Note: the PDK is modified. The flow below ran on ASAP7 with modified .lib files, in which the cells' delays, pin capacitances and power were randomly rescaled. The results are therefore not those of the original ASAP7. The other PDK files (.lef, .gds, wire RC) are unchanged.

--- src/rtl/wasm_leb_pkg.sv ---
`default_nettype none
// ============================================================================
// Module   : wasm_leb_pkg
// Brief    : Shared types, limits and helpers for the LEB128 immediate decoder.
// Revision : 1.0 - initial release
// ============================================================================
package wasm_leb_pkg;

    // Immediate flavour requested by the execute stage
    typedef enum logic [1:0] {
        MODE_U32 = 2'd0,
        MODE_S32 = 2'd1,
        MODE_U64 = 2'd2,
        MODE_S64 = 2'd3
    } leb_mode_t;

    // Trap-compatible decode status
    typedef enum logic [1:0] {
        ERR_NONE        = 2'd0,
        ERR_OVERLONG    = 2'd1,
        ERR_UNUSED_BITS = 2'd2,
        ERR_FETCH       = 2'd3
    } leb_err_t;

    // Decoder control states
    typedef enum logic [1:0] {
        ST_IDLE   = 2'd0,
        ST_DECODE = 2'd1,
        ST_FINISH = 2'd2
    } leb_state_t;

    localparam int unsigned MAX_BYTES32 = 5;
    localparam int unsigned MAX_BYTES64 = 10;

    // Signed modes have the low mode bit set
    function automatic logic is_signed(leb_mode_t m);
        return m[0];
    endfunction

    // Longest legal encoding for the given mode
    function automatic logic [3:0] max_len(leb_mode_t m);
        return m[1] ? 4'(MAX_BYTES64) : 4'(MAX_BYTES32);
    endfunction

endpackage : wasm_leb_pkg
`default_nettype wire

--- src/rtl/leb_final_check.sv ---
`default_nettype none
// ============================================================================
// Module   : leb_final_check
// Brief    : Unused-bit check on the byte occupying the last legal position.
//            Purely combinational; a byte in any other position passes.
// Revision : 1.0 - initial release
// ============================================================================
module leb_final_check
    import wasm_leb_pkg::*;
(
    input  leb_mode_t  i_mode,
    input  logic [3:0] i_count,   // 1-based position of i_byte in the encoding
    input  logic [7:0] i_byte,
    output leb_err_t   o_err
);

    // Only a terminating byte in the final position can carry excess bits;
    // a continuation byte there is reported as overlong by the caller.
    always_comb begin
        o_err = ERR_NONE;
        if ((i_count == max_len(i_mode)) && !i_byte[7]) begin
            unique case (i_mode)
                MODE_U32: if (i_byte[6:4] != 3'b000) o_err = ERR_UNUSED_BITS;
                MODE_S32: if ((i_byte[6:3] != 4'h0) && (i_byte[6:3] != 4'hF))
                              o_err = ERR_UNUSED_BITS;
                MODE_U64: if (i_byte[6:1] != 6'h00) o_err = ERR_UNUSED_BITS;
                MODE_S64: if ((i_byte[6:0] != 7'h00) && (i_byte[6:0] != 7'h7F))
                              o_err = ERR_UNUSED_BITS;
                default:  o_err = ERR_NONE;
            endcase
        end
    end

endmodule : leb_final_check
`default_nettype wire

--- src/rtl/leb128_decoder.sv ---
`default_nettype none
// ============================================================================
// Module   : leb128_decoder
// Brief    : Byte-serial LEB128 immediate decoder (U32/S32/U64/S64) with
//            valid/ready input, 64-bit result, byte length and error code.
// Revision : 1.0 - initial release
// ============================================================================
module leb128_decoder #(
    parameter int DW          = 64,
    parameter int MAX_BYTES64 = 10,
    parameter int MAX_BYTES32 = 5
) (
    input  logic          clk,
    input  logic          reset,
    input  logic          start,
    input  logic [1:0]    mode,
    input  logic          in_valid,
    input  logic [7:0]    in_byte,
    input  logic          in_error,
    output logic          in_ready,
    output logic          busy,
    output logic          done,
    output logic [DW-1:0] value,
    output logic [3:0]    length,
    output logic [1:0]    error
);
    import wasm_leb_pkg::*;

    // Room for ten full 7-bit groups; the excess above DW is dropped at output
    localparam int c_ACC_W = 7 * MAX_BYTES64;

    leb_state_t         r_state;
    leb_mode_t          r_mode;
    logic [c_ACC_W-1:0] r_acc;
    logic [3:0]         r_count;
    logic               r_done;
    logic [DW-1:0]      r_value;
    logic [3:0]         r_length;
    leb_err_t           r_error;

    logic [3:0]         w_num;
    logic [6:0]         w_shamt;
    logic [6:0]         w_nbits;
    logic [c_ACC_W-1:0] w_acc_next;
    logic [3:0]         w_max;
    logic               w_last_pos;
    logic               w_term;
    leb_err_t           w_fin_err;
    leb_err_t           w_err;
    logic [DW-1:0]      w_ext;
    logic [DW-1:0]      w_val;

    leb_final_check u_final_check (
        .i_mode  (r_mode),
        .i_count (w_num),
        .i_byte  (in_byte),
        .o_err   (w_fin_err)
    );

    // Datapath for the byte presented this cycle: accumulate, classify, extend
    always_comb begin
        w_num      = r_count + 4'd1;
        w_shamt    = 7'(r_count) * 7'd7;
        w_nbits    = 7'(w_num) * 7'd7;
        w_acc_next = r_acc | (c_ACC_W'(in_byte[6:0]) << w_shamt);
        w_max      = r_mode[1] ? 4'(MAX_BYTES64) : 4'(MAX_BYTES32);
        w_last_pos = (w_num == w_max);
        w_term     = in_error || !in_byte[7] || w_last_pos;

        if (in_error)
            w_err = ERR_FETCH;
        else if (w_last_pos && in_byte[7])
            w_err = ERR_OVERLONG;
        else
            w_err = w_fin_err;

        w_ext = w_acc_next[DW-1:0];
        if (is_signed(r_mode) && in_byte[6] && (w_nbits < 7'(DW)))
            w_ext = w_ext | ({DW{1'b1}} << w_nbits);

        unique case (r_mode)
            MODE_U32: w_val = {{(DW-32){1'b0}}, w_ext[31:0]};
            MODE_S32: w_val = {{(DW-32){w_ext[31]}}, w_ext[31:0]};
            default:  w_val = w_ext;
        endcase

        if (w_err != ERR_NONE)
            w_val = '0;
    end

    // Control FSM with registered result outputs; results land on the
    // accepting edge of the terminating byte so they are valid with done.
    always_ff @(posedge clk) begin
        if (reset) begin
            r_state  <= ST_IDLE;
            r_mode   <= MODE_U32;
            r_acc    <= '0;
            r_count  <= 4'd0;
            r_done   <= 1'b0;
            r_value  <= '0;
            r_length <= 4'd0;
            r_error  <= ERR_NONE;
        end else begin
            unique case (r_state)
                ST_IDLE: begin
                    r_done <= 1'b0;
                    if (start) begin
                        r_state  <= ST_DECODE;
                        r_mode   <= leb_mode_t'(mode);
                        r_acc    <= '0;
                        r_count  <= 4'd0;
                        r_value  <= '0;
                        r_length <= 4'd0;
                        r_error  <= ERR_NONE;
                    end
                end
                ST_DECODE: begin
                    if (in_valid) begin
                        r_acc   <= w_acc_next;
                        r_count <= w_num;
                        if (w_term) begin
                            r_state  <= ST_FINISH;
                            r_done   <= 1'b1;
                            r_value  <= w_val;
                            r_length <= w_num;
                            r_error  <= w_err;
                        end
                    end
                end
                ST_FINISH: begin
                    r_done  <= 1'b0;
                    r_state <= ST_IDLE;
                end
                default: begin
                    r_done  <= 1'b0;
                    r_state <= ST_IDLE;
                end
            endcase
        end
    end

    assign in_ready = (r_state == ST_DECODE);
    assign busy     = (r_state == ST_DECODE);
    assign done     = r_done;
    assign value    = r_value;
    assign length   = r_length;
    assign error    = r_error;

endmodule : leb128_decoder
`default_nettype wire

--- config.mk ---
export PLATFORM = asap7
export DESIGN_NAME = leb128_decoder
export DESIGN_NICKNAME = d
export VERILOG_FILES = /design/src/rtl/wasm_leb_pkg.sv /design/src/rtl/leb_final_check.sv /design/src/rtl/leb128_decoder.sv
export SDC_FILE = /design/constraint.sdc
export NUM_CORES = 1
export LEC_CHECK = 0
export ABC_AREA = 1
export BC_NLDM_LIB_FILES = /design/modified/asap7sc7p5t_AO_RVT_FF_nldm_211120.lib /design/modified/asap7sc7p5t_INVBUF_RVT_FF_nldm_220122.lib /design/modified/asap7sc7p5t_OA_RVT_FF_nldm_211120.lib /design/modified/asap7sc7p5t_SIMPLE_RVT_FF_nldm_211120.lib /design/modified/asap7sc7p5t_SEQ_RVT_FF_nldm_220123.lib
export BUFFER_PORTS_ARGS = -buffer_cell BUFx4_ASAP7_75t_R
export CAP_MARGIN = 20
export CELL_PAD_IN_SITES_DETAIL_PLACEMENT = 1
export CELL_PAD_IN_SITES_GLOBAL_PLACEMENT = 2
export CORE_UTILIZATION = 38
export CORNER = BC
export DETAILED_ROUTE_END_ITERATION = 12
export PLACE_DENSITY_LB_ADDON = 0.1
export SYNTH_ARGS = -nofsm -noshare
export SYNTH_HDL_FRONTEND = slang
export SYNTH_SLANG_ARGS = --single-unit
--- constraint.sdc ---
# times in ps, capacitances in fF
create_clock -name clk -period 272 [get_ports clk]
set_input_delay 13.6 -clock clk [delete_from_list [all_inputs] [get_ports clk]]
set_output_delay 13.6 -clock clk [all_outputs]
set_load 2 [all_outputs]
--- asap7_excerpts/config.mk ---
# Some lines of asap7/config.mk
# A value set with ?= is a default, which the design's own settings replace.
export DONT_USE_CELLS          = *x1p*_ASAP7* *xp*_ASAP7*
export DONT_USE_CELLS          += SDF* ICG*
export IO_PLACER_H             ?= M4
export IO_PLACER_V             ?= M5
export PLACE_DENSITY ?= 0.60
export MIN_ROUTING_LAYER       ?= M2
export MIN_CLK_ROUTING_LAYER   ?= M4
export MAX_ROUTING_LAYER       ?= M7
--- asap7_excerpts/tech.lef ---
# Some lines of asap7/lef/asap7_tech_1x_201209.lef
LAYER M2
  TYPE ROUTING ;
  DIRECTION HORIZONTAL ;
  WIDTH 0.018 ;
  PITCH 0.045 0.036 ;
END M2
LAYER M3
  TYPE ROUTING ;
  DIRECTION VERTICAL ;
  PITCH 0.036 ;
  WIDTH 0.018 ;
END M3
LAYER M4
  TYPE ROUTING ;
  DIRECTION HORIZONTAL ;
  PITCH 0.048 ;
  WIDTH 0.024 ;
END M4
LAYER M5
  TYPE ROUTING ;
  DIRECTION VERTICAL ;
  PITCH 0.048 ;
  WIDTH 0.024 ;
END M5
LAYER M6
  TYPE ROUTING ;
  DIRECTION HORIZONTAL ;
  PITCH 0.064 ;
  WIDTH 0.032 ;
END M6
LAYER M7
  TYPE ROUTING ;
  DIRECTION VERTICAL ;
  PITCH 0.064 ;
  WIDTH 0.032 ;
  TYPE ROUTING ;
  DIRECTION VERTICAL ;
END M7
# Some lines of asap7/lef/asap7sc7p5t_28_R_1x_220121a.lef
SITE asap7sc7p5t
  CLASS CORE ;
  SIZE 0.054 BY 0.270 ;
END asap7sc7p5t
--- asap7_excerpts/setRC.tcl ---
# Some lines of asap7/setRC.tcl
# kohm/um and fF/um, for estimates until the routed wires are extracted.
set_layer_rc -layer M2 -resistance 4.62311E-02 -capacitance 1.84542E-01
set_layer_rc -layer M3 -resistance 3.63251E-02 -capacitance 1.53955E-01
set_layer_rc -layer M4 -resistance 2.03083E-02 -capacitance 1.89434E-01
set_layer_rc -layer M5 -resistance 1.93005E-02 -capacitance 1.71593E-01
set_layer_rc -layer M6 -resistance 1.18619E-02 -capacitance 1.76146E-01
set_layer_rc -layer M7 -resistance 1.25311E-02 -capacitance 1.47030E-01
set_wire_rc -signal -resistance 3.23151E-02 -capacitance 1.73323E-01
set_wire_rc -clock -resistance 5.13971E-02 -capacitance 1.44549E-01
--- asap7_excerpts/modified/cells.lib ---
/* modified .lib: these are not the original PDK's values */
/* An excerpt, not the whole library; the values are the modified ones that the flow read. Cells:
   for some kinds of gate, the type with the most instances after synthesis. It also covers part of
   the worst setup path after synthesis. Delay tables are given for some arcs of that path, cut to
   the rows and columns near its slews and loads. The other tables are samples, cut to their first
   index points. Units and nominal conditions, the same in each file, are given once. Other cells,
   attributes and tables are omitted. */
/* /design/modified/asap7sc7p5t_AO_RVT_FF_nldm_211120.lib (modified) */
library (asap7sc7p5t_AO_RVT_FF_nldm_211120) {
  delay_model : table_lookup;
  capacitive_load_unit (1,ff);
  leakage_power_unit : "1pW";
  time_unit : "1ps";
  voltage_unit : "1V";
  nom_voltage : 0.77;
  lu_table_template (delay_template_7x7_x1) {
    variable_1 : input_net_transition;
    variable_2 : total_output_net_capacitance;
  }
  power_lut_template (power_template_7x7_x1) {
    variable_1 : input_transition_time;
    variable_2 : total_output_net_capacitance;
  }
  cell (AO21x1_ASAP7_75t_R) {
    area : 0.08748;
    leakage_power () {
      value : 67.2524;
    }
    pin (Y) {
      direction : output;
      function : "(A1 * A2) + (B)";
      timing () {
        related_pin : "A1";
        timing_sense : positive_unate;
        timing_type : combinational;
        cell_rise (delay_template_7x7_x1) {
          index_1 ("5, 10, 20");
          index_2 ("0.72, 1.44, 2.88");
          values ( \
            "12.6747, 15.0129, 19.201", \
            "13.5772, 15.9192, 20.1017", \
            "15.0714, 17.4562, 21.6833" \
          );
        }
      }
      internal_power () {
        related_pin : "B";
        when : "(!A1 * !A2)";
        rise_power (power_template_7x7_x1) {
          index_1 ("5, 10");
          index_2 ("0.72, 1.44");
          values ( \
            "0.117089, 0.122598", \
            "0.111467, 0.116" \
          );
        }
      }
    }
    pin (A1) {
      direction : input;
      capacitance : 0.73781;
    }
    pin (A2) {
      direction : input;
      capacitance : 0.754666;
    }
    pin (B) {
      direction : input;
      capacitance : 0.755011;
    }
  }
}
/* /design/modified/asap7sc7p5t_INVBUF_RVT_FF_nldm_220122.lib (modified) */
library (asap7sc7p5t_INVBUF_RVT_FF_nldm_211120) {
  lu_table_template (delay_template_7x7_x1) {
    variable_1 : input_net_transition;
    variable_2 : total_output_net_capacitance;
  }
  cell (BUFx2_ASAP7_75t_R) {
    area : 0.0729;
    leakage_power () {
      value : 55.6663;
    }
    pin (Y) {
      direction : output;
      function : "A";
    }
    pin (A) {
      direction : input;
      capacitance : 0.536649;
    }
  }
  cell (BUFx6f_ASAP7_75t_R) {
    area : 0.1458;
    pin (Y) {
      direction : output;
      function : "A";
      timing () {
        related_pin : "A";
        timing_sense : positive_unate;
        timing_type : combinational;
        cell_rise (delay_template_7x7_x1) {
          index_1 ("5, 10, 20");
          index_2 ("5.76, 11.52, 23.04");
          values ( \
            "10.3026, 12.6526, 16.9688", \
            "11.5562, 13.8858, 18.2002", \
            "13.6001, 15.9398, 20.2803" \
          );
        }
        cell_fall (delay_template_7x7_x1) {
          index_1 ("20, 40");
          index_2 ("5.76, 11.52");
          values ( \
            "14.4678, 16.636", \
            "18.072, 20.3408" \
          );
        }
      }
    }
    pin (A) {
      direction : input;
      capacitance : 1.23984;
    }
  }
  cell (INVx1_ASAP7_75t_R) {
    area : 0.04374;
    leakage_power () {
      value : 20.5482;
    }
    pin (Y) {
      direction : output;
      function : "!A";
    }
    pin (A) {
      direction : input;
      capacitance : 0.738413;
    }
  }
  cell (INVx4_ASAP7_75t_R) {
    area : 0.08748;
    pin (Y) {
      direction : output;
      function : "!A";
      timing () {
        related_pin : "A";
        timing_sense : negative_unate;
        timing_type : combinational;
        cell_rise (delay_template_7x7_x1) {
          index_1 ("5, 10, 20, 40");
          index_2 ("2.88, 5.76, 11.52, 23.04");
          values ( \
            "4.91748, 6.86052, 10.7176, 18.3184", \
            "6.30931, 8.57541, 12.4567, 20.0679", \
            "8.28348, 11.2456, 15.8156, 23.4953", \
            "10.9773, 14.8906, 21.0431, 30.3374" \
          );
        }
      }
    }
    pin (A) {
      direction : input;
      capacitance : 2.80076;
    }
  }
}
/* /design/modified/asap7sc7p5t_OA_RVT_FF_nldm_211120.lib (modified) */
library (asap7sc7p5t_OA_RVT_FF_nldm_211120) {
  lu_table_template (delay_template_7x7_x1) {
    variable_1 : input_net_transition;
    variable_2 : total_output_net_capacitance;
  }
  cell (OA21x2_ASAP7_75t_R) {
    area : 0.10206;
    leakage_power () {
      value : 106.554;
    }
    pin (Y) {
      direction : output;
      function : "(A1 * B) + (A2 * B)";
      timing () {
        related_pin : "A1";
        timing_sense : positive_unate;
        timing_type : combinational;
        cell_rise (delay_template_7x7_x1) {
          index_1 ("5, 10");
          index_2 ("1.44, 2.88, 5.76");
          values ( \
            "18.6205, 21.6333, 26.7939", \
            "20.3604, 23.3739, 28.5305" \
          );
        }
      }
    }
    pin (A1) {
      direction : input;
      capacitance : 0.500869;
    }
    pin (A2) {
      direction : input;
      capacitance : 0.525277;
    }
    pin (B) {
      direction : input;
      capacitance : 0.51542;
    }
  }
}
/* /design/modified/asap7sc7p5t_SIMPLE_RVT_FF_nldm_211120.lib (modified) */
library (asap7sc7p5t_SIMPLE_RVT_FF_nldm_250407) {
  lu_table_template (delay_template_7x7) {
    variable_1 : input_net_transition;
    variable_2 : total_output_net_capacitance;
  }
  power_lut_template (power_template_7x7) {
    variable_1 : input_transition_time;
    variable_2 : total_output_net_capacitance;
  }
  cell (AND3x1_ASAP7_75t_R) {
    area : 0.08748;
    cell_leakage_power : 48.3617;
    leakage_power () {
      value : 48.3617;
    }
    pin (Y) {
      direction : output;
      function : "(A * B * C)";
      timing () {
        related_pin : "A";
        timing_sense : positive_unate;
        timing_type : combinational;
        cell_rise (delay_template_7x7) {
          index_1 ("5, 10");
          index_2 ("0.72, 1.44, 2.88");
          values ( \
            "15.8741, 18.454, 22.8594", \
            "17.1396, 19.7052, 24.1037" \
          );
        }
      }
    }
    pin (A) {
      direction : input;
      capacitance : 0.607589;
    }
    pin (B) {
      direction : input;
      capacitance : 0.569576;
    }
    pin (C) {
      direction : input;
      capacitance : 0.600238;
    }
  }
  cell (NAND2x1_ASAP7_75t_R) {
    area : 0.08748;
    cell_leakage_power : 82.5158;
    leakage_power () {
      value : 82.5158;
    }
    pin (Y) {
      direction : output;
      function : "(!A) + (!B)";
    }
    pin (A) {
      direction : input;
      capacitance : 0.863184;
    }
    pin (B) {
      direction : input;
      capacitance : 0.86444;
    }
  }
  cell (NAND3x2_ASAP7_75t_R) {
    area : 0.2916;
    pin (Y) {
      direction : output;
      function : "(!A) + (!B) + (!C)";
      timing () {
        related_pin : "A";
        timing_sense : negative_unate;
        timing_type : combinational;
        cell_fall (delay_template_7x7) {
          index_1 ("5, 10, 20");
          index_2 ("11.52, 23.04, 46.08");
          values ( \
            "15.213, 26.2146, 48.1383", \
            "16.6006, 27.6101, 49.5574", \
            "19.3974, 30.438, 52.3872" \
          );
        }
      }
    }
    pin (A) {
      direction : input;
      capacitance : 2.31288;
    }
    pin (B) {
      direction : input;
      capacitance : 2.25675;
    }
    pin (C) {
      direction : input;
      capacitance : 2.09384;
    }
  }
  cell (NOR2x1_ASAP7_75t_R) {
    area : 0.08748;
    cell_leakage_power : 45.8729;
    leakage_power () {
      value : 45.8729;
    }
    pin (Y) {
      direction : output;
      function : "(!A * !B)";
      timing () {
        related_pin : "B";
        timing_sense : negative_unate;
        timing_type : combinational;
        cell_fall (delay_template_7x7) {
          index_1 ("5, 10, 20");
          index_2 ("0.72, 1.44");
          values ( \
            "4.49638, 5.91862", \
            "5.53312, 7.07641", \
            "6.87203, 8.91267" \
          );
        }
      }
      internal_power () {
        related_pin : "B";
        rise_power (power_template_7x7) {
          index_1 ("5, 10, 20");
          index_2 ("0.72, 1.44");
          values ( \
            "0.49536, 0.506808", \
            "0.482633, 0.492126", \
            "0.480383, 0.4852" \
          );
        }
      }
    }
    pin (A) {
      direction : input;
      capacitance : 0.926024;
    }
    pin (B) {
      direction : input;
      capacitance : 0.938561;
    }
  }
  cell (NOR3x2_ASAP7_75t_R) {
    area : 0.2916;
    pin (Y) {
      direction : output;
      function : "(!A * !B * !C)";
      timing () {
        related_pin : "A";
        timing_sense : negative_unate;
        timing_type : combinational;
        cell_rise (delay_template_7x7) {
          index_1 ("5, 10, 20, 40");
          index_2 ("2.88, 5.76");
          values ( \
            "6.87417, 9.92176", \
            "7.93712, 10.9987", \
            "9.76997, 13.2486", \
            "12.1066, 16.5638" \
          );
        }
      }
    }
    pin (A) {
      direction : input;
      capacitance : 2.4654;
    }
    pin (B) {
      direction : input;
      capacitance : 2.41012;
    }
    pin (C) {
      direction : input;
      capacitance : 2.2371;
    }
  }
  cell (XOR2x2_ASAP7_75t_R) {
    area : 0.16038;
    cell_leakage_power : 127.753;
    leakage_power () {
      value : 127.753;
    }
    pin (Y) {
      direction : output;
      function : "(A * !B) + (!A * B)";
      timing () {
        related_pin : "A";
        timing_sense : non_unate;
        timing_type : combinational;
        cell_rise (delay_template_7x7) {
          index_1 ("5, 10");
          index_2 ("1.44, 2.88");
          values ( \
            "24.175, 26.8806", \
            "25.7107, 28.4206" \
          );
        }
      }
    }
    pin (A) {
      direction : input;
      capacitance : 0.906202;
    }
    pin (B) {
      direction : input;
      capacitance : 0.984383;
    }
  }
}
/* /design/modified/asap7sc7p5t_SEQ_RVT_FF_nldm_220123.lib (modified) */
library (asap7sc7p5t_SEQ_RVT_FF_nldm_220123) {
  lu_table_template (delay_template_7x7) {
    variable_1 : input_net_transition;
    variable_2 : total_output_net_capacitance;
  }
  power_lut_template (passive_power_template_7x1) {
    variable_1 : input_transition_time;
  }
  cell (DFFHQNx1_ASAP7_75t_R) {
    area : 0.2916;
    leakage_power () {
      value : 171.796;
    }
    pin (QN) {
      direction : output;
      function : "IQN";
      timing () {
        related_pin : "CLK";
        timing_sense : non_unate;
        timing_type : rising_edge;
        cell_fall (delay_template_7x7) {
          index_1 ("5, 10");
          index_2 ("0.72, 1.44");
          values ( \
            "41.8873, 46.5257", \
            "43.8698, 48.5122" \
          );
        }
      }
    }
    pin (CLK) {
      direction : input;
      capacitance : 0.615972;
      internal_power () {
        when : "(!D * !QN)";
        fall_power (passive_power_template_7x1) {
          index_1 ("5, 10");
          values ( \
            "0.715339, 0.709565" \
          );
        }
      }
    }
    pin (D) {
      direction : input;
      capacitance : 0.733193;
    }
    ff (IQN,IQNN) {
      clocked_on : "CLK";
      next_state : "!D";
    }
  }
}
Results with the modified .lib:
======== Use of the excerpt's cells after synthesis ========
instances and area
  library cell                   number  total area (µm²)
  NOR2x1                         416     36.392
  INVx1                          164     7.173
  DFFHQNx1                       143     41.699
  AO21x1                         83      7.261
  BUFx2                          58      4.228
  AND3x1                         55      4.811
  NAND2x1                        31      2.712
  OA21x2                         22      2.245
  BUFx6f                         4       0.583
  INVx4                          3       0.262
  NAND3x2                        1       0.292
  NOR3x2                         1       0.292
  XOR2x2                         1       0.160
  types not in the excerpt (13)  113     14.113
  all cells                      1095    122.224

======== Worst setup path after synthesis, arc by arc ========
OpenSTA, ideal clock, no wires.
start of the path
  path type ............................... reg2reg
  clock arrival at the launching flip-flop .. 0.0 ps
arcs
  library cell  timing arc  edges       slew at the input (ps)  load capacitance (fF)  cell delay (ps)  arrival at the output (ps)
  DFFHQNx1      CLK->QN     rise->fall  0.0                     1.24                   43.2             43.2
  BUFx6f        A->Y        fall->fall  20.9                    9.13                   15.9             59.1
  INVx4         A->Y        fall->rise  9.2                     5.24                   7.9              67.0
  NOR2x2        B->Y        rise->fall  10.2                    11.97                  15.7             82.7
  INVx4         A->Y        fall->rise  26.8                    5.04                   11.7             94.4
  NOR2x2        B->Y        rise->fall  14.1                    2.63                   7.6              102.0
  NOR2x2        B->Y        fall->rise  11.2                    5.02                   10.0             112.0
  NAND3x2       A->Y        rise->fall  14.7                    12.39                  18.8             130.7
  INVx4         A->Y        fall->rise  33.0                    5.97                   13.8             144.5
  NOR2x2        B->Y        rise->fall  16.9                    3.38                   9.0              153.5
  NOR3x2        A->Y        fall->rise  11.7                    5.51                   11.1             164.6
  BUFx6f        A->Y        rise->rise  18.2                    9.30                   14.7             179.3
  NOR2x1        A->Y        rise->fall  10.3                    0.93                   7.1              186.4
  NOR2x1        A->Y        fall->rise  7.7                     0.94                   6.3              192.7
  NOR2x1        B->Y        rise->fall  8.9                     0.94                   5.8              198.5
  NOR2x1        B->Y        fall->rise  7.7                     0.73                   5.3              203.7
end of the path
  arrival ................................. 203.7 ps
  data required time ...................... 252.2 ps
  path slack .............................. 48.5 ps

Results with the modified .lib:
==> qor.csv <==
stage,metric,value,unit
critical_path,CP Cell Sequence,"NOR2x1, NAND2x1, NAND2x1, INVx1, NOR2x1, NOR2x1, NOR3x1, NOR2x2, NAND2x2, BUFx6f, NOR2x1, NOR2x1, NOR2x1",
critical_path,crit-path max FO,26,
critical_path,"most used cell, CP",NOR2x1,
detailed_routing,routed length on M4,114,µm
final_layout,Final Cell Area,141,µm²
floorplanning,Ports,88,
detailed_routing,M2 WL,1.21,mm
placement,placed cells,1274,
clock_network,post-CTS setup buffers,0,
critical_path,r2r endpoint,value[26],
grt,largest net degree at the start of global routing,45,
power,leakage,83.7,nW
critical_path,RR Startpoint,r_count[1],
logic_synthesis,share of the yosys chip area belonging to registers,34.1,%
logic_synthesis,Ys Warns,1,
sta,post-route clock period utilization,95.2,%
critical_path,"Slowest-stage cell, CP",DFFHQNx2,
floorplanning,die width,19.9,µm
final_layout,Area growth syn-to-layout,15.2,%
detailed_routing,DRT antenna net count,0,
detailed_routing,M3 wire len,1.32,mm
critical_path,largest delay contributor family on the critical path,simple AND/OR/NAND/NOR gates,
logic_synthesis,area of the mapped netlist,122,µm²
critical_path,Setup CP Type,reg -> reg,
logic_synthesis,Mean Syn Cell Area,0.112,µm²
sta,Final WS setup,13.1,ps
logic_synthesis,library cells used by synthesis,26,
detailed_routing,WL/cell,2.03,µm
power,Pwr per Cell Area,14200,nW/µm²
critical_path,crit path buf inv count,2,
clock_network,TritonCTS clock tree,done,
placement,HPWL Detailed,1.97,mm
placement,pre-CTS setup slack,10.5,ps
logic_synthesis,Post-Syn Instances,1095,
clock_network,Max Root-Sink Buffers,2,
grt,vias in the first global route,8232,
run,Max Cap Violations,0,
final_layout,Final Non-Filler Cells,1329,
final_layout,Antenna diodes,0,
clock_network,H-tree Lvls,4,
placement,port bufs,87,
sta,"Hold Vio Cnt, Final",0,
detailed_routing,First-pass DRT Iterations,4,
detailed_routing,Vias/cell,6.25,
sta,Max Fclk,3.86,GHz
placement,Placed Instance Area,133,µm²
floorplanning,Cell Rows,66,
critical_path,CP startpoint,r_count[1],
critical_path,Crit. path cell count,13,
final_layout,most frequent cells in the layout,"NOR2x1, INVx1, DFFHQNx1, BUFx4, AO21x1",
sta,Period minus WS final,259,ps
sta,Slew @ Worst Pin,157,ps
clock_network,worst skew pair latency,50,ps
detailed_routing,First DRT Iteration DRCs,173,
floorplanning,area of the core,319,µm²
logic_synthesis,#FFs+latches synth,143,
run_status,outcome,finished clean,
sta,final setup TNS,0,ps
final_layout,"most common cell after layout, fill and taps aside",NOR2x1,
clock_network,CTS Buf Count,17,
grt,first-pass GRT wire length,4.22,mm
clock_network,clock sinks,143,
detailed_routing,final WL,2.70,mm
critical_path,reg2reg setup slack,13,ps
floorplanning,Die Ht,19.9,µm
critical_path,Worst setup SP type,register,
placement,gpl congestion,0.572,
floorplanning,Initial Util,38.4,%
sta,fin. max-slew vios,0,
power,worst vdd ir,3.92,mV
critical_path,Max stage delay on crit path,69,ps
final_layout,final net count,1200,
critical_path,CP endpoint kind,register,
grt,total grt overflow,0,
logic_synthesis,Synth Net Count,1110,
floorplanning,die area,397,µm²
final_layout,share of layout cells above drive strength 1,20.5,%
clock_network,clk root buf,BUFx4,
grt,GRT Util Overall,8.56,%
final_layout,share of the core filled with cells,44.2,%
critical_path,Worst setup endpoint,value[26],
min_path,worst hold path class,in -> reg,
sta,RSZ-0062 raised after global routing,false,
detailed_routing,DR vias,8312,
sta,clock skew,4.80,ps
critical_path,CP arrival,300,ps
sta,Final Setup Violations,0,
critical_path,WP data required,313,ps
critical_path,r2r worst-path depth,13,
detailed_routing,DRC violations left,0,
clock_network,clock slew at reported path FFs,12,ps
sta,Max-slew headroom,51.1,%
final_layout,filler instances,2166,
## through the flow
step | total power [mW] | hold WS [ps]
after floorplan | 1.03 | 15.9
after global placement | 1.07 | 33.1
after detailed placement | 1.07 | 33.1
after CTS | 2.02 | 0.478
after global routing | 2.05 | 2.03
final | 2.00 | 3.91
## worst min-delay path by stage
stage / start / endpoint / slack (ps) / cells after the start
floorplan: mode[0] / r_mode[0] / 16 / 2
global placement: mode[0] / r_mode[0] / 33 / 3
global route: in_byte[1] / r_acc[15] / 2 / 4
finish: in_byte[0] / r_acc[14] / 4 / 4
detailed placement: mode[0] / r_mode[0] / 33 / 3
CTS: in_valid / done / 0.5 / 5
## metal layers
layer	GRT usage, %	vias up	part of all wire [%]
M2	20.2	4533	45
M4	2.13	65	4.2
M7	0	-	0
M6	0	0	0
M5	1.74	0	2.1
M1	-	3498	-
M3	17.4	216	49
## registers in the layout, summed over array words and instances, names as in the netlist
name     cells
length       4
r_acc       64
r_state      2
r_mode       2
error        2
r_count      4
value       64
done         1
## synth_stat cells
| library cell | number | area, µm² |
|---|---|---|
| BUFx6f | 4 | 0.583 |
| BUFx2 | 58 | 4.23 |
| NOR2x1 | 416 | 36.4 |
| NAND2x1 | 31 | 2.71 |
| INVx2 | 2 | 0.117 |
| XOR2x2 | 1 | 0.160 |
| INVx4 | 3 | 0.262 |
| AND3x1 | 55 | 4.81 |
| NOR3x1 | 24 | 3.85 |
| AO22x1 | 1 | 0.131 |
| NOR2x2 | 5 | 0.729 |
| INVx1 | 164 | 7.17 |
| OAI22x1 | 4 | 0.583 |
| DFFHQNx1 | 143 | 41.7 |
| OA21x2 | 22 | 2.25 |
| OA211x2 | 7 | 0.816 |
| AND2x2 | 14 | 1.22 |
| NAND3x2 | 1 | 0.292 |
| BUFx3 | 9 | 0.787 |
| OA22x2 | 10 | 1.46 |
| NAND3x1 | 1 | 0.160 |
| NOR3x2 | 1 | 0.292 |
| AO21x1 | 83 | 7.26 |
| OAI21x1 | 15 | 1.75 |
| NAND2x2 | 2 | 0.292 |
| AOI21x1 | 19 | 2.22 |
## area by class of cell
class                           instances  area (µm²)  share of cell area (%)
Multi-Input combinational cell        712        67.4                    47.9
Sequential cell                       143        41.7                    29.6
Tap cell                              132        3.85                    2.73
Clock inverter                          5       0.452                   0.321
Clock buffer                           26        5.96                    4.23
Timing Repair Buffer                  142        13.9                    9.84
Inverter                              169        7.55                    5.36
## cell families after synthesis
| kind of cell | Yosys count | share of synthesized area (%) |
|---|---|---|
| buf+inv | 240 | 10.8 |
| flops | 143 | 34.1 |
| compound gates | 161 | 13.5 |
| xor+xnor | 1 | 0.131 |
| simple gates | 550 | 41.5 |
## power breakdown
part | internal (mW) | switching [mW] | leakage [nW]
Clock | 0.574 | 0.375 | 3.94
Combinational | 0.0867 | 0.173 | 52.7
Sequential | 0.791 | 0.00568 | 27.0
## worst register-to-register path, stage by stage (launching register included)
cell	delay, ps
DFFHQNx2	69
NOR2x1	20
NAND2x1	9
NAND2x1	17
INVx1	10
NOR2x1	7
NOR2x1	9
NOR3x1	12
NOR2x2	21
NAND2x2	23
BUFx6f	16
NOR2x1	26
NOR2x1	7
NOR2x1	5
## timing repair
| action | in CTS | in global routing |
|---|---|---|
| hold buffers | 24 | 0 |
| gates resized for setup | 0 | 2 |
| endpoints found under the setup margin | 0 | 42 |
| endpoints found under the hold margin | 53 | 0 |
No activity file was read; power rests on OpenSTA's default activity.
